<file path="src/rtl/prog_freq_divider.sv">
// Runtime-programmable clock divider: programmable period and high time,
// shadowed reconfiguration applied only at period boundaries or while idle.

module prog_freq_divider #(
   parameter int WIDTH        = 26,
   parameter int DEFAULT_DIV  = 2700000,
   parameter int DEFAULT_HIGH = 1350000
) (
   input  logic             clk_in,
   input  logic             reset_n,
   input  logic             enable,
   input  logic             load,
   input  logic [WIDTH-1:0] div_in,
   input  logic [WIDTH-1:0] high_in,
   output logic             clk_out,
   output logic             tick,
   output logic [WIDTH-1:0] count,
   output logic             cfg_pending
);

   localparam logic [WIDTH-1:0] ONE      = WIDTH'(32'd1);
   localparam logic [WIDTH-1:0] TWO      = WIDTH'(32'd2);
   localparam logic [WIDTH-1:0] RST_DIV  = (DEFAULT_DIV < 32'sd2) ? TWO : WIDTH'(DEFAULT_DIV);
   localparam logic [WIDTH-1:0] RST_HIGH = WIDTH'(DEFAULT_HIGH);

   // Periods shorter than two cycles cannot form a wrap plus a high/low phase.
   function automatic logic [WIDTH-1:0] clamp_div(input logic [WIDTH-1:0] d);
      logic [WIDTH-1:0] r;
      if (d < TWO) begin
         r = TWO;
      end else begin
         r = d;
      end
      return r;
   endfunction

   logic [WIDTH-1:0] count_r;
   logic [WIDTH-1:0] div_r;
   logic [WIDTH-1:0] high_r;
   logic [WIDTH-1:0] shadow_div_r;
   logic [WIDTH-1:0] shadow_high_r;
   logic             clk_out_r;
   logic             tick_r;
   logic             cfg_pending_r;

   logic [WIDTH-1:0] count_s;
   logic [WIDTH-1:0] div_s;
   logic [WIDTH-1:0] high_s;
   logic [WIDTH-1:0] shadow_div_s;
   logic [WIDTH-1:0] shadow_high_s;
   logic             clk_out_s;
   logic             tick_s;
   logic             cfg_pending_s;
   logic [WIDTH-1:0] last_s;
   logic [WIDTH-1:0] load_div_s;
   logic             wrap_s;

   // Next-state logic for the phase counter, active and shadow configuration.
   always_comb begin
      count_s       = count_r;
      div_s         = div_r;
      high_s        = high_r;
      shadow_div_s  = shadow_div_r;
      shadow_high_s = shadow_high_r;
      clk_out_s     = 1'b0;
      tick_s        = 1'b0;
      cfg_pending_s = cfg_pending_r;
      // div_r is never below 2, so this cannot underflow.
      last_s        = div_r - ONE;
      load_div_s    = clamp_div(div_in);
      wrap_s        = enable && (count_r >= last_s);

      if (!enable) begin
         count_s   = '0;
         clk_out_s = 1'b0;
         tick_s    = 1'b0;
         if (cfg_pending_r) begin
            div_s         = shadow_div_r;
            high_s        = shadow_high_r;
            cfg_pending_s = 1'b0;
         end else begin
            cfg_pending_s = 1'b0;
         end
         // A load seen while idle lands on the following idle cycle.
         if (load) begin
            shadow_div_s  = load_div_s;
            shadow_high_s = high_in;
            cfg_pending_s = 1'b1;
         end else begin
            shadow_div_s  = shadow_div_r;
         end
      end else begin
         clk_out_s = (count_r < high_r);
         if (wrap_s) begin
            count_s = '0;
            tick_s  = 1'b1;
            if (load) begin
               div_s         = load_div_s;
               high_s        = high_in;
               shadow_div_s  = load_div_s;
               shadow_high_s = high_in;
               cfg_pending_s = 1'b0;
            end else if (cfg_pending_r) begin
               div_s         = shadow_div_r;
               high_s        = shadow_high_r;
               cfg_pending_s = 1'b0;
            end else begin
               cfg_pending_s = 1'b0;
            end
         end else begin
            count_s = count_r + ONE;
            tick_s  = 1'b0;
            if (load) begin
               shadow_div_s  = load_div_s;
               shadow_high_s = high_in;
               cfg_pending_s = 1'b1;
            end else begin
               cfg_pending_s = cfg_pending_r;
            end
         end
      end
   end

   // State and output registers with asynchronous active-low reset.
   always_ff @(posedge clk_in or negedge reset_n) begin
      if (!reset_n) begin
         count_r       <= '0;
         div_r         <= RST_DIV;
         high_r        <= RST_HIGH;
         shadow_div_r  <= RST_DIV;
         shadow_high_r <= RST_HIGH;
         clk_out_r     <= 1'b0;
         tick_r        <= 1'b0;
         cfg_pending_r <= 1'b0;
      end else begin
         count_r       <= count_s;
         div_r         <= div_s;
         high_r        <= high_s;
         shadow_div_r  <= shadow_div_s;
         shadow_high_r <= shadow_high_s;
         clk_out_r     <= clk_out_s;
         tick_r        <= tick_s;
         cfg_pending_r <= cfg_pending_s;
      end
   end

   assign count       = count_r;
   assign clk_out     = clk_out_r;
   assign tick        = tick_r;
   assign cfg_pending = cfg_pending_r;

   prog_freq_divider_chk #(.WIDTH(WIDTH)) u_chk (
      .clk_in  (clk_in),
      .reset_n (reset_n),
      .count   (count_r),
      .div     (div_r),
      .tick    (tick_r)
   );

endmodule

// Invariants of the divider state, kept apart from the datapath.
module prog_freq_divider_chk #(
   parameter int WIDTH = 26
) (
   input logic             clk_in,
   input logic             reset_n,
   input logic [WIDTH-1:0] count,
   input logic [WIDTH-1:0] div,
   input logic             tick
);

   a_count_in_range : assert property (@(posedge clk_in) disable iff (!reset_n) count < div);
   a_div_min        : assert property (@(posedge clk_in) disable iff (!reset_n) div >= WIDTH'(32'd2));
   a_tick_at_zero   : assert property (@(posedge clk_in) disable iff (!reset_n) tick |-> (count == '0));

endmodule
</file>
<file path="config.mk">
export PLATFORM = ihp-sg13g2
export DESIGN_NAME = prog_freq_divider
export DESIGN_NICKNAME = d
export VERILOG_FILES = /design/src/rtl/prog_freq_divider.sv
export SDC_FILE = /design/constraint.sdc
export NUM_CORES = 1
export LEC_CHECK = 0
export BUFFER_PORTS_ARGS = -buffer_cell sg13g2_buf_2
export CAP_MARGIN = 20
export CORE_MARGIN = 24
export CORE_UTILIZATION = 25
export DETAILED_ROUTE_END_ITERATION = 10
export PLACE_DENSITY = 0.49
export REMOVE_ABC_BUFFERS = 1
export SLEW_MARGIN = 20
export SYNTH_ARGS = -nofsm -noshare
export SYNTH_HDL_FRONTEND = slang
export SYNTH_SLANG_ARGS = --single-unit
</file>
<file path="constraint.sdc">
create_clock -name clk_in -period 4.15 [get_ports clk_in]
set_input_delay 0.2075 -clock clk_in [delete_from_list [all_inputs] [get_ports clk_in]]
set_output_delay 0.2075 -clock clk_in [all_outputs]
set_load 0.01 [all_outputs]
</file>
# Word-level counts from Yosys, hierarchy flattened
# Index checks and enable logic that the tools add are counted.
word_totals:
  mem_count: 0
  output_inout_bits: 29
  mem_bits_ro: 0
  inputBits: 56
  wordCells: 34
  ram_bits: 0
  reg_bits: 133
  latchBits: 0
classes:
  bitwise: 0
  shift: 0
  div_mod_pow: 0
  n_eq_ne: 2
  multipliers: 0
  n_mux: 18
  addsub: 2
  reduce_logical: 1
  order_cmp: 3
ops:
  columns: ["op", "n"]
  rows:
  - ["$mux 26", 11]
  - ["$add 26x1->26 const B", 1]
  - ["$ge 26x26->1", 1]
  - ["$lt 26x2->1 const B", 1]
  - ["$lt 26x26->1", 1]
  - ["$sub 26x1->26 const B", 1]
  - ["$mux 1", 7]
  - ["$ne 3x1->1 const B", 1]
  - ["$ne 2x1->1 const B", 1]
  - ["$logic_and 1x1->1", 1]

# Longest topological paths before layout
# Gate-level depths: netlist of run 1.
depth:
  word_depth: 5
  depth_mapped: 18
  depth_no_buf: 11

# Worst setup path after synthesis of run 1
# Ideal clock, no wire load.
synth_path:
  path_type: "flip-flop to flip-flop"
  start: "reg div_r[2]"
  end: "reg div_r[0]"
  path_buffers: 7
  arrival_time_ns: 2.083
  stages_incl_launch_ff: 19
  setup_time_ns: 0.121
  synth_period_minus_slack_ns: 2.204
  path_slack_ns: 1.946
  required_ns: 4.029
  path_cell_list: "dfrbpq_1 > buf_8 > nor4_2 > and4_1 > buf_2 > and4_1 > buf_2 > nand4_1 > buf_2 > nor2_1 > and4_1 > a21oi_1 > mux2_1 > buf_8 > nor2b_1 > buf_4 > buf_8 > or3_1 > nand3_1"
synth_via:
  elab_chain_cells: 4
synth_rtl:
  columns: ["item", "line_no", "rtl"]
  rows:
  - ["from (decl)", "38", "logic [WIDTH-1:0] div_r;"]
  - ["from (signal assigned)", "137", "div_r <= div_s;"]
  - ["$sub 26x1->26", "69", "last_s = div_r - ONE;"]
  - ["$ge 26x26->1", "71", "wrap_s = enable && (count_r >= last_s);"]
  - ["$logic_and 1x1->1", "71", null]
  - ["$ne 2x1->1 (no source line)", null, null]
# Every way passes these cells.
# A chain may end at the register's enable or synchronous reset.

# Worst setup path after layout of run 1
layout_path:
  start: "reg div_r[2]"
  end: "reg high_r[2]"
layout_via:
  elab_chain_cells: 4
layout_rtl:
  columns: ["item", "line_no", "rtl"]
  rows:
  - ["$sub 26x1->26", "69", null]
  - ["$ge 26x26->1", "71", null]
  - ["$logic_and 1x1->1", "71", null]
  - ["$ne 2x1->1 (no source line)", null, null]
  - ["to (signal assigned)", "138", "high_r <= high_s;"]
  - ["to (decl)", "39", "logic [WIDTH-1:0] high_r;"]
# Every way passes these cells.

==> reports/metrics.cfg, run 1 <==
[status]
status = finished, violations left
violations = fanout limit

[die]
dieWidth_um = 303
dieHeight_um = 303
tap_cells = 0
core_sq_um = 63500
io_pins = 85
floorplan.initialDensity_pct = 25.5
num_rows = 66
die-area_sq_um = 91600

[setup_path]
rrSetupSlack_ns = 0.87
crit_path_start_kind = register
worstPathArrival_ns = 3.53
crit_fanout = 8
critPathKind = reg -> reg
r2r_cells = 15
cp-end-kind = register
r2r-start = div_r[2]$_DFFE_PN0P_
timing.rr.end = high_r[2]$_DFFE_PN0P_
required_ns = 4.40
critPathCapture = high_r[2]$_DFFE_PN0P_
worstSetupStartpoint = div_r[2]$_DFFE_PN0P_

[logic_synthesis]
yosys_warnings = 1
synth_cells = 1079
ys_seq_area_share_pct = 40.2
syn_area_sq_um = 16200
synthFlopType = dfrbpq_1
ys_ff_latch = 133
synth.distinct_cells = 34
synth.avg_cell_area_sq_um = 15.0

[cells_and_area]
final_common_cell = buf_1
layout_common_cells = buf_1 (135), dfrbpq_1 (133), a22oi_1 (118)
final_nets = 1306
antenna-diode-count = 0
multiInputGateArea_sq_um = 8220
fin_area_sq_um = 18700
nFillCells = 4305
area_delta_synth_final_pct = 15.3
area.sequential_sq_um = 6520
drive_above_1_share_pct = 11.4

[routing]
vias = 8284
first_pass_iters = 4
wire_per_inst_um = 31.1
drt-initial-drc-count = 347
drc = 0
routed_wl_mm = 38.9
drt-vias-per-instance = 6.61
ant_nets = 0

[global_routing]
grt_first_pass_wirelength_mm = 59.9
grt_overflow = 0
antenna_found_initial = 0
grt_max_degree = 17
grt_pass1_vias = 8744
track_usage_pct = 5.49

[placed_design]
place_area_sq_um = 16700
portBuffers = 84
place_hpwl_mm = 30.4
globalplace.congestion = 0.474
dp_slack_ns = 0.884

[power_and_ir_drop]
cellPowerDensity_nw_per_um2 = 227
max-vdd-ir-drop_mv = 5.73
p_leak_nw = 2890

[sta]
rsz0062_at_grt = false
fmax_mhz = 305
setup_ws_ns = 0.873
worst_slew_pin_slew_ns = 0.584
finalSetupTns_ns = 0
period_share_pct = 79.0
slew_headroom_pct = 76.7
hold_viol_final = 0
drv_slew = 0
clock_skew_ns = 0.0118
setup_violations = 0
drv_fanout = 1
period_needed_ns = 3.28

[clocking]
clkLatencyLatePin_ns = 0.38
htree_levels = 5
cts_sinks = 133
cts_tree = done
cts_buffer_depth = 3
clk_pin_slew_worst_paths_ns = 0.02
cts_setup_buffers = 0
cts_buffers = 49
clockRootBuffer = buf_8

[hold_path]
min_path_type = in -> reg

[job]
maxCapViolations = 0

[sequential cells by signal, indices dropped and copies added (netlist names)]
register and flops:
shadow_div_r 26, high_r 26, count 26, shadow_high_r 26, div_r 26, clk_out 1
tick 1, cfg_pending 1
[synth_stat cells, drive strengths merged, types with 37 or more instances]
cell    count  area share (%)
inv        50             1.7
nand2      81             3.6
and3       55             4.3
buf       124             7.4
dfrbpq    133              40
or3        53             4.2
nor3       39             2.3
o21ai      40             2.2
a22oi     118             7.9
mux2       37             4.1
nor2       58             2.6
a21oi      40             2.3
nand3      77             4.3
[how the worst min path moves through the flow]
stage	startpoint	to	slack, ns	cells past startpoint
finish	load	shadow_high_r[5]$_DFFE_PN1P_	0.03	2
detailed placement	shadow_high_r[6]$_DFFE_PN1P_	shadow_high_r[6]$_DFFE_PN1P_	0.29	2
global placement	shadow_high_r[20]$_DFFE_PN1P_	shadow_high_r[20]$_DFFE_PN1P_	0.29	2
global route	high_in[25]	shadow_high_r[25]$_DFFE_PN0P_	0.001	2
CTS	load	shadow_high_r[5]$_DFFE_PN1P_	0.005	2
floorplan	enable	cfg_pending$_DFFE_PN0P_	0.27	1
[kinds of logic (layout without fill, tap and decap cells)]
family | Yosys count | after routing | share of synthesized area, %
buffers and inverters | 174 | 348 | 9.11
DFF | 133 | 133 | 40.2
xor gates and xnor gates | 38 | 38 | 3.40
muxes | 37 | 37 | 4.14
and+or+nand+nor | 478 | 478 | 28.9
AOI/OAI and AO/OA | 219 | 219 | 14.3
[metrics by stage]
stage | instances | util (%) | hold WS [ns] | total power, mW
finish | 1253 | 29.4 | 0.0291 | 4.24
global route | 1253 | 29.4 | 0.00125 | 4.42
CTS | 1250 | 29.4 | 0.00491 | 4.26
detailed placement | 1174 | 26.4 | 0.294 | 2.60
global placement | 1174 | 26.4 | 0.293 | 2.59
floorplan | 955 | - | 0.275 | 2.38
[worst max-delay path, stage by stage, from the launching register on]
cell      delay, ns
dfrbpq_1       0.24
nor4_2         0.31
and4_1         0.30
and4_1         0.24
nand4_1        0.29
nor3_1         0.20
nor2b_1        0.07
a21oi_1        0.07
mux2_1         0.20
buf_1          0.19
nor2b_1        0.31
buf_1          0.21
buf_1          0.14
buf_1          0.18
or3_1          0.13
nand3_1        0.06
[layer usage]
layer / wire (um) / global-route usage, % / vias to the layer above
Metal5: 0 / 0 / -
Metal4: 475 / 0 / 0
Metal3: 18600 / 9.58 / 118
Metal2: 19900 / 12.7 / 3868
Metal1: - / - / 4298
[where the power goes]
| group | internal [mW] | switching, mW |
|---|---|---|
| Combinational | 0.262 | 0.299 |
| Clock | 1.15 | 0.489 |
| Sequential | 1.92 | 0.125 |
[final cells by class]
type	instances	share of cell area (%)
Multi-Input combinational cell	772	44.0
Sequential cell	133	34.9
Timing Repair Buffer	244	11.5
Clock buffer	49	8.05
Inverter	50	1.46
Clock inverter	5	0.146
[timing repair]
item	4_1_cts	5_1_grt
setup endpoints to repair	0	0
resized for setup	0	0
endpoints found under the hold margin	22	3
hold buffers	22	3
Note: power is estimated with default switching activity, not from simulation.
==> run 2, diff against run 1 <==
--- a/config.mk
+++ b/config.mk
@@ -10,7 +10,7 @@
 export CORE_MARGIN = 24
 export CORE_UTILIZATION = 25
 export DETAILED_ROUTE_END_ITERATION = 10
-export PLACE_DENSITY = 0.49
+export PLACE_DENSITY = 0.5
 export REMOVE_ABC_BUFFERS = 1
 export SLEW_MARGIN = 20
 export SYNTH_ARGS = -nofsm -noshare
==> constraint.sdc (replaced) <==
create_clock -name clk_in -period 2.6 [get_ports clk_in]
set_input_delay 0.13 -clock clk_in [delete_from_list [all_inputs] [get_ports clk_in]]
set_output_delay 0.13 -clock clk_in [all_outputs]
set_load 0.01 [all_outputs]
==> run 2 against run 1 <==
Against the previous run:
- fmax up 38%
- worst setup slack worse by 0.65 ns
- clock-buffer cell count unchanged
- the flow still finishes with violations (fanout limit)
- non-clock buffer count up 55
- largest cell class unchanged
==> reports/metrics.cfg, run 2 (synthesis gave the netlist of run 1 again) <==
[status]
status = finished, violations left
violations = fanout limit

[setup_path]
cpPeakStageDelay_ns = 0.37  ; +0.06 ns
cpMostUsedCell = buf_1
worstSetupStartpoint = div_r[9]$_DFFE_PN1P_
crit_fanout = 8  ; unchanged
slowest_stage = nor4_1
critPathKind = reg -> reg
worstPathArrival_ns = 2.63  ; -0.90 ns
crit_family = simple AND/OR/NAND/NOR gates
required_ns = 2.85  ; -1.55 ns
crit_path_start_kind = register
r2r-start = div_r[9]$_DFFE_PN1P_
crit_buf_inv = 3  ; -1
cp_cell_sequence = nand2b_1, buf_1, nor4_1, nand2_1, nor2_1, nand3b_1, nand4_1, o21ai_1, and4_2, nor2_2, buf_1, buf_1, nand2_1, nand3_1
cp-end-kind = register

[sta]
fmax_mhz = 420  ; +38%
hold_viol_final = 0  ; unchanged
finalSetupTns_ns = 0  ; unchanged
period_share_pct = 91.6  ; +13 points
slew_headroom_pct = 83.8  ; +7.1 points
period_needed_ns = 2.38  ; -0.895 ns
drv_slew = 0  ; unchanged
setup_violations = 0  ; unchanged
clock_skew_ns = 0.0118  ; -0.0000366 ns
worst_slew_pin_slew_ns = 0.406  ; -0.178 ns
rsz0062_at_grt = false
drv_fanout = 1  ; unchanged

[cells_and_area]
antenna-diode-count = 0  ; unchanged
nFillCells = 4296  ; -0.21%
layout_common_cells = buf_1 (142), dfrbpq_1 (133), a22oi_1 (118)
drive_above_1_share_pct = 12.7  ; +1.3 points
final_common_cell = buf_1
final_nets = 1361  ; +4.2%
finalNonFillerCells = 1308  ; +4.4%
area_delta_synth_final_pct = 19.9

[clocking]
cts_buffer_depth = 3  ; unchanged
htree_levels = 5  ; unchanged
clk_pin_slew_worst_paths_ns = 0.03  ; about the same
clkLatencyLatePin_ns = 0.38  ; about the same
cts_buffers = 49  ; unchanged
cts_sinks = 133  ; unchanged
clockRootBuffer = buf_8
cts_tree = done

[power_and_ir_drop]
max-vdd-ir-drop_mv = 3.84  ; -33%
p_leak_nw = 2850  ; -1.3%
cellPowerDensity_nw_per_um2 = 351  ; +55%

[global_routing]
antenna_found_initial = 0  ; unchanged
track_usage_pct = 5.59  ; +0.097 points
grt_overflow = 0  ; unchanged
grt_first_pass_wirelength_mm = 61.2  ; +2.1%
grt_max_degree = 17  ; unchanged
grt_pass1_vias = 9093  ; +4.0%

[die]
io_pins = 85  ; unchanged
dieHeight_um = 303  ; unchanged
core_sq_um = 63500  ; unchanged
dieWidth_um = 303  ; unchanged
die-area_sq_um = 91600  ; unchanged
tap_cells = 0  ; unchanged
num_rows = 66  ; unchanged
floorplan.initialDensity_pct = 25.5  ; unchanged

[placed_design]
portBuffers = 84  ; unchanged
placed_cells = 1202  ; +2.4%
place_hpwl_mm = 30.9  ; +1.5%
globalplace.congestion = 0.465  ; -1.8%

[job]
maxCapViolations = 0  ; unchanged

[routing]
drt-initial-drc-count = 424  ; +22%
vias = 8620  ; +4.1%
routed_wl_mm = 39.0  ; +0.21%
ant_nets = 0  ; unchanged
first_pass_iters = 4  ; unchanged
drc = 0  ; unchanged
wire_per_inst_um = 29.8  ; -4.0%
drt-vias-per-instance = 6.59  ; -0.32%

[hold_path]
min_path_type = in -> reg
holdCritStartpoint = load

## run 2: changes by cell type in the layout (fill, tap and decap cells not counted), sizes merged
cell and change:
buf +28, dlygate4sd3 +27
## run 2: report_power, final
group	internal, mW	total (mW)	switching, mW
Combinational	0.462	0.973	0.511
Clock	1.83	2.61	0.777
Sequential	3.06	3.24	0.180
## run 2: metal layers
metal / track usage, % / vias up / wire [um]
Metal1: - / 4406 / -
Metal4: 0 / 2 / 841
Metal3: 9.58 / 155 / 18400
Metal2: 13.1 / 4057 / 19800
Metal5: 0 / - / 15
## run 2: final cells by class
cell class                 count  area (sq um)  area share, %
sequential                   133          6520           33.5
inverter                      50           272           1.40
multi-input combinational    772          8220           42.3
clock inverter                 5          27.2          0.140
timing repair buffer         299          2890           14.9
clock buffer                  49          1500           7.74
## run 2: final timing paths
path                                                      to  slack (ns)  cells after the start
worst max-delay path                   high_r[2]$_DFFE_PN0P_        0.22                     14
worst min-delay path            shadow_high_r[0]$_DFFE_PN0P_        0.04                      2
worst max register to register         high_r[2]$_DFFE_PN0P_        0.22                     14
worst min register to register  shadow_div_r[12]$_DFFE_PN1P_        0.31                      2
max in group asynchronous              high_r[9]$_DFFE_PN0P_        1.44                      5
min in group asynchronous       shadow_high_r[4]$_DFFE_PN1P_        0.38                      2
## run 2: metrics by stage
stage | instance area (sq um) | hold slack (ns) | utilization (%) | total power, mW | setup slack (ns)
4_1_cts | 19400 | 0.00552 | 30.6 | 6.85 | 0.0546
5_1_grt | 19400 | 0.00313 | 30.6 | 7.12 | 0.00886
3_5_place_dp | 17000 | 0.270 | 26.8 | 4.18 | 0.0810
3_3_place_gp | 17000 | 0.273 | 26.8 | 4.16 | 0.113
2_1_floorplan | 15000 | 0.197 | - | 3.80 | -0.960
6_report | 19400 | 0.0361 | 30.6 | 6.82 | 0.218
## run 2: worst register-to-register path: cells and delay by family, from the launching register on
kind	cells	stage delay [ns]
and+or+nand+nor	10	1.46
buffers and inverters	3	0.48
DFF	1	0.19
AOI/OAI and AO/OA	1	0.13
## run 2: timing repair
action	CTS	global route
resized for setup	0	9
hold endpoints to repair	50	1
hold buffers	51	1
setup buffers	0	0
endpoints found under the setup margin	0	75
==> run 3, diff against run 2 <==
--- a/config.mk
+++ b/config.mk
@@ -5,7 +5,7 @@
 export SDC_FILE = /design/constraint.sdc
 export NUM_CORES = 1
 export LEC_CHECK = 0
-export BUFFER_PORTS_ARGS = -buffer_cell sg13g2_buf_2
+export BUFFER_PORTS_ARGS = -buffer_cell sg13g2_buf_4
 export CAP_MARGIN = 20
 export CORE_MARGIN = 24
 export CORE_UTILIZATION = 25
==> run 3 against run 2 <==
Against the previous run:
- the run still ends with fanout limit unresolved
- clock skew down 0.0016 ns
- non-clock buffer count up 7
- design area up 2.6%
- worst setup slack worse by 0.038 ns
- largest cell class unchanged
==> reports/metrics.cfg, run 3 (synthesis gave the netlist of run 1 again) <==
[status]
violations = fanout limit
status = finished, violations left

[clocking]
cts_sinks = 133  ; unchanged
htree_levels = 5  ; unchanged
clkLatencyLatePin_ns = 0.38  ; about the same
clockRootBuffer = buf_8
clk_pin_slew_worst_paths_ns = 0.03  ; about the same
cts_buffer_depth = 3  ; unchanged
cts_tree = done
cts_buffers = 49  ; unchanged

[global_routing]
track_usage_pct = 5.66  ; +0.070 points
antenna_found_initial = 0  ; unchanged
grt_first_pass_wirelength_mm = 61.4  ; +0.28%
use_metal4_pct = 0  ; unchanged
busiest_layer = Metal2
grt_overflow = 0  ; unchanged
grt_use_metal3_pct = 9.78  ; +0.20 points
grt_max_degree = 17  ; unchanged
use_metal2_pct = 13.2  ; +0.064 points
grt_pass1_vias = 8877  ; -2.4%

[die]
num_rows = 66  ; unchanged
dieHeight_um = 303  ; unchanged
die-area_sq_um = 91600  ; unchanged
core_sq_um = 63500  ; unchanged
floorplan.initialDensity_pct = 25.5  ; unchanged
tap_cells = 0  ; unchanged
dieWidth_um = 303  ; unchanged
io_pins = 85  ; unchanged

[power_and_ir_drop]
cellPowerDensity_nw_per_um2 = 344  ; -1.9%
max-vdd-ir-drop_mv = 10.2  ; +170%
power_mw = 6.87  ; +0.70%
p_leak_nw = 2850  ; -0.31%

[routing]
routed_wl_mm = 39.6  ; +1.5%
wire_per_inst_um = 30.1  ; +0.98%
first_pass_iters = 4  ; unchanged
drt-initial-drc-count = 353  ; -17%
ant_nets = 0  ; unchanged
drt-vias-per-instance = 6.40  ; -2.9%
vias = 8411  ; -2.4%
drc = 0  ; unchanged

[sta]
slew_headroom_pct = 81.8  ; -2.1 points
rsz0062_at_grt = false
finalSetupTns_ns = 0  ; unchanged
period_needed_ns = 2.42  ; +0.0380 ns
hold_viol_final = 0  ; unchanged
drv_fanout = 1  ; unchanged
worst_slew_pin_slew_ns = 0.457  ; +0.0518 ns
clock_skew_ns = 0.0102  ; -0.00159 ns
fmax_mhz = 413  ; -1.6%
period_share_pct = 93.1  ; +1.5 points
setup_violations = 0  ; unchanged
drv_slew = 0  ; unchanged

[cells_and_area]
layout_common_cells = buf_1 (154), dfrbpq_1 (133), a22oi_1 (118)
area_delta_synth_final_pct = 23.0
final_nets = 1368  ; +0.51%
final_util_pct = 31.4  ; +0.81 points
antenna-diode-count = 0  ; unchanged
nFillCells = 4213  ; -1.9%
final_common_cell = buf_1
drive_above_1_share_pct = 11.8  ; -0.90 points

[placed_design]
globalplace.congestion = 0.472  ; +1.4%
place_hpwl_mm = 31.5  ; +2.1%
portBuffers = 84  ; unchanged

[setup_path]
critPathKind = reg -> reg
cp-end-kind = register
worstPathArrival_ns = 2.67  ; +0.04 ns
crit_path_start_kind = register
required_ns = 2.85  ; about the same
crit_fanout = 8  ; unchanged

[job]
maxCapViolations = 0  ; unchanged

[hold_path]
min_path_type = in -> reg

[run 3: layer usage]
metal	wire [um]	vias to the layer above
Metal5	0	-
Metal3	18800	78
Metal4	352	0
Metal1	-	4417
Metal2	20500	3916
[run 3: metrics by stage]
stage | worst slack, ns | cell area, sq um | instances | hold slack (ns)
2_1_floorplan | -0.960 | 15000 | 955 | 0.197
3_3_place_gp | 0.0776 | 17500 | 1203 | 0.280
5_1_grt | 0.00244 | 19900 | 1315 | 0.0300
6_report | 0.180 | 19900 | 1315 | 0.0578
3_5_place_dp | 0.0371 | 17500 | 1203 | 0.283
4_1_cts | 0.00942 | 19900 | 1313 | 0.0368
[run 3: what timing repair did]
action | in CTS | in global routing
gates resized for setup | 0 | 2
setup buffers | 0 | 2
setup endpoints to repair | 0 | 67
hold endpoints to repair | 53 | 0
hold buffers | 56 | 0
[run 3: power breakdown]
part	switching, mW	internal, mW
combinational	0.519	0.482
sequential	0.183	3.06
clock	0.793	1.83
[run 3: cell type report]
cell class                 count  area [sq um]  share of cell area (%)
multi-input combinational    772          8220                    41.2
sequential                   133          6520                    32.7
timing repair buffer         306          3410                    17.1
clock buffer                  49          1500                    7.54
inverter                      50           272                    1.36
clock inverter                 5          27.2                   0.136
[run 3: path summary, 6_finish.rpt]
path                                              startpoint                           end  slack, ns  cells after the start
worst max-delay path                    div_r[2]$_DFFE_PN0P_        high_r[23]$_DFFE_PN0P_       0.18                     15
worst min-delay path                               div_in[0]   shadow_div_r[0]$_DFFE_PN0P_       0.06                      4
worst max register to register          div_r[2]$_DFFE_PN0P_        high_r[23]$_DFFE_PN0P_       0.18                     15
worst min register to register  shadow_high_r[4]$_DFFE_PN1P_  shadow_high_r[4]$_DFFE_PN1P_       0.30                      2
max in group asynchronous                            reset_n        high_r[25]$_DFFE_PN0P_       1.46                      5
min in group asynchronous                            reset_n  shadow_high_r[5]$_DFFE_PN1P_       0.35                      2
[run 3: critical path: stages, from the launching register on]
cell	delay [ns]
dfrbpq_1	0.18
nor4_2	0.24
and4_1	0.23
buf_1	0.13
buf_2	0.15
nand2_1	0.09
a221oi_1	0.18
a22oi_1	0.13
and4_1	0.12
o21ai_1	0.06
and4_1	0.23
nor3_2	0.07
buf_4	0.11
buf_1	0.14
or3_1	0.19
nand3_1	0.04
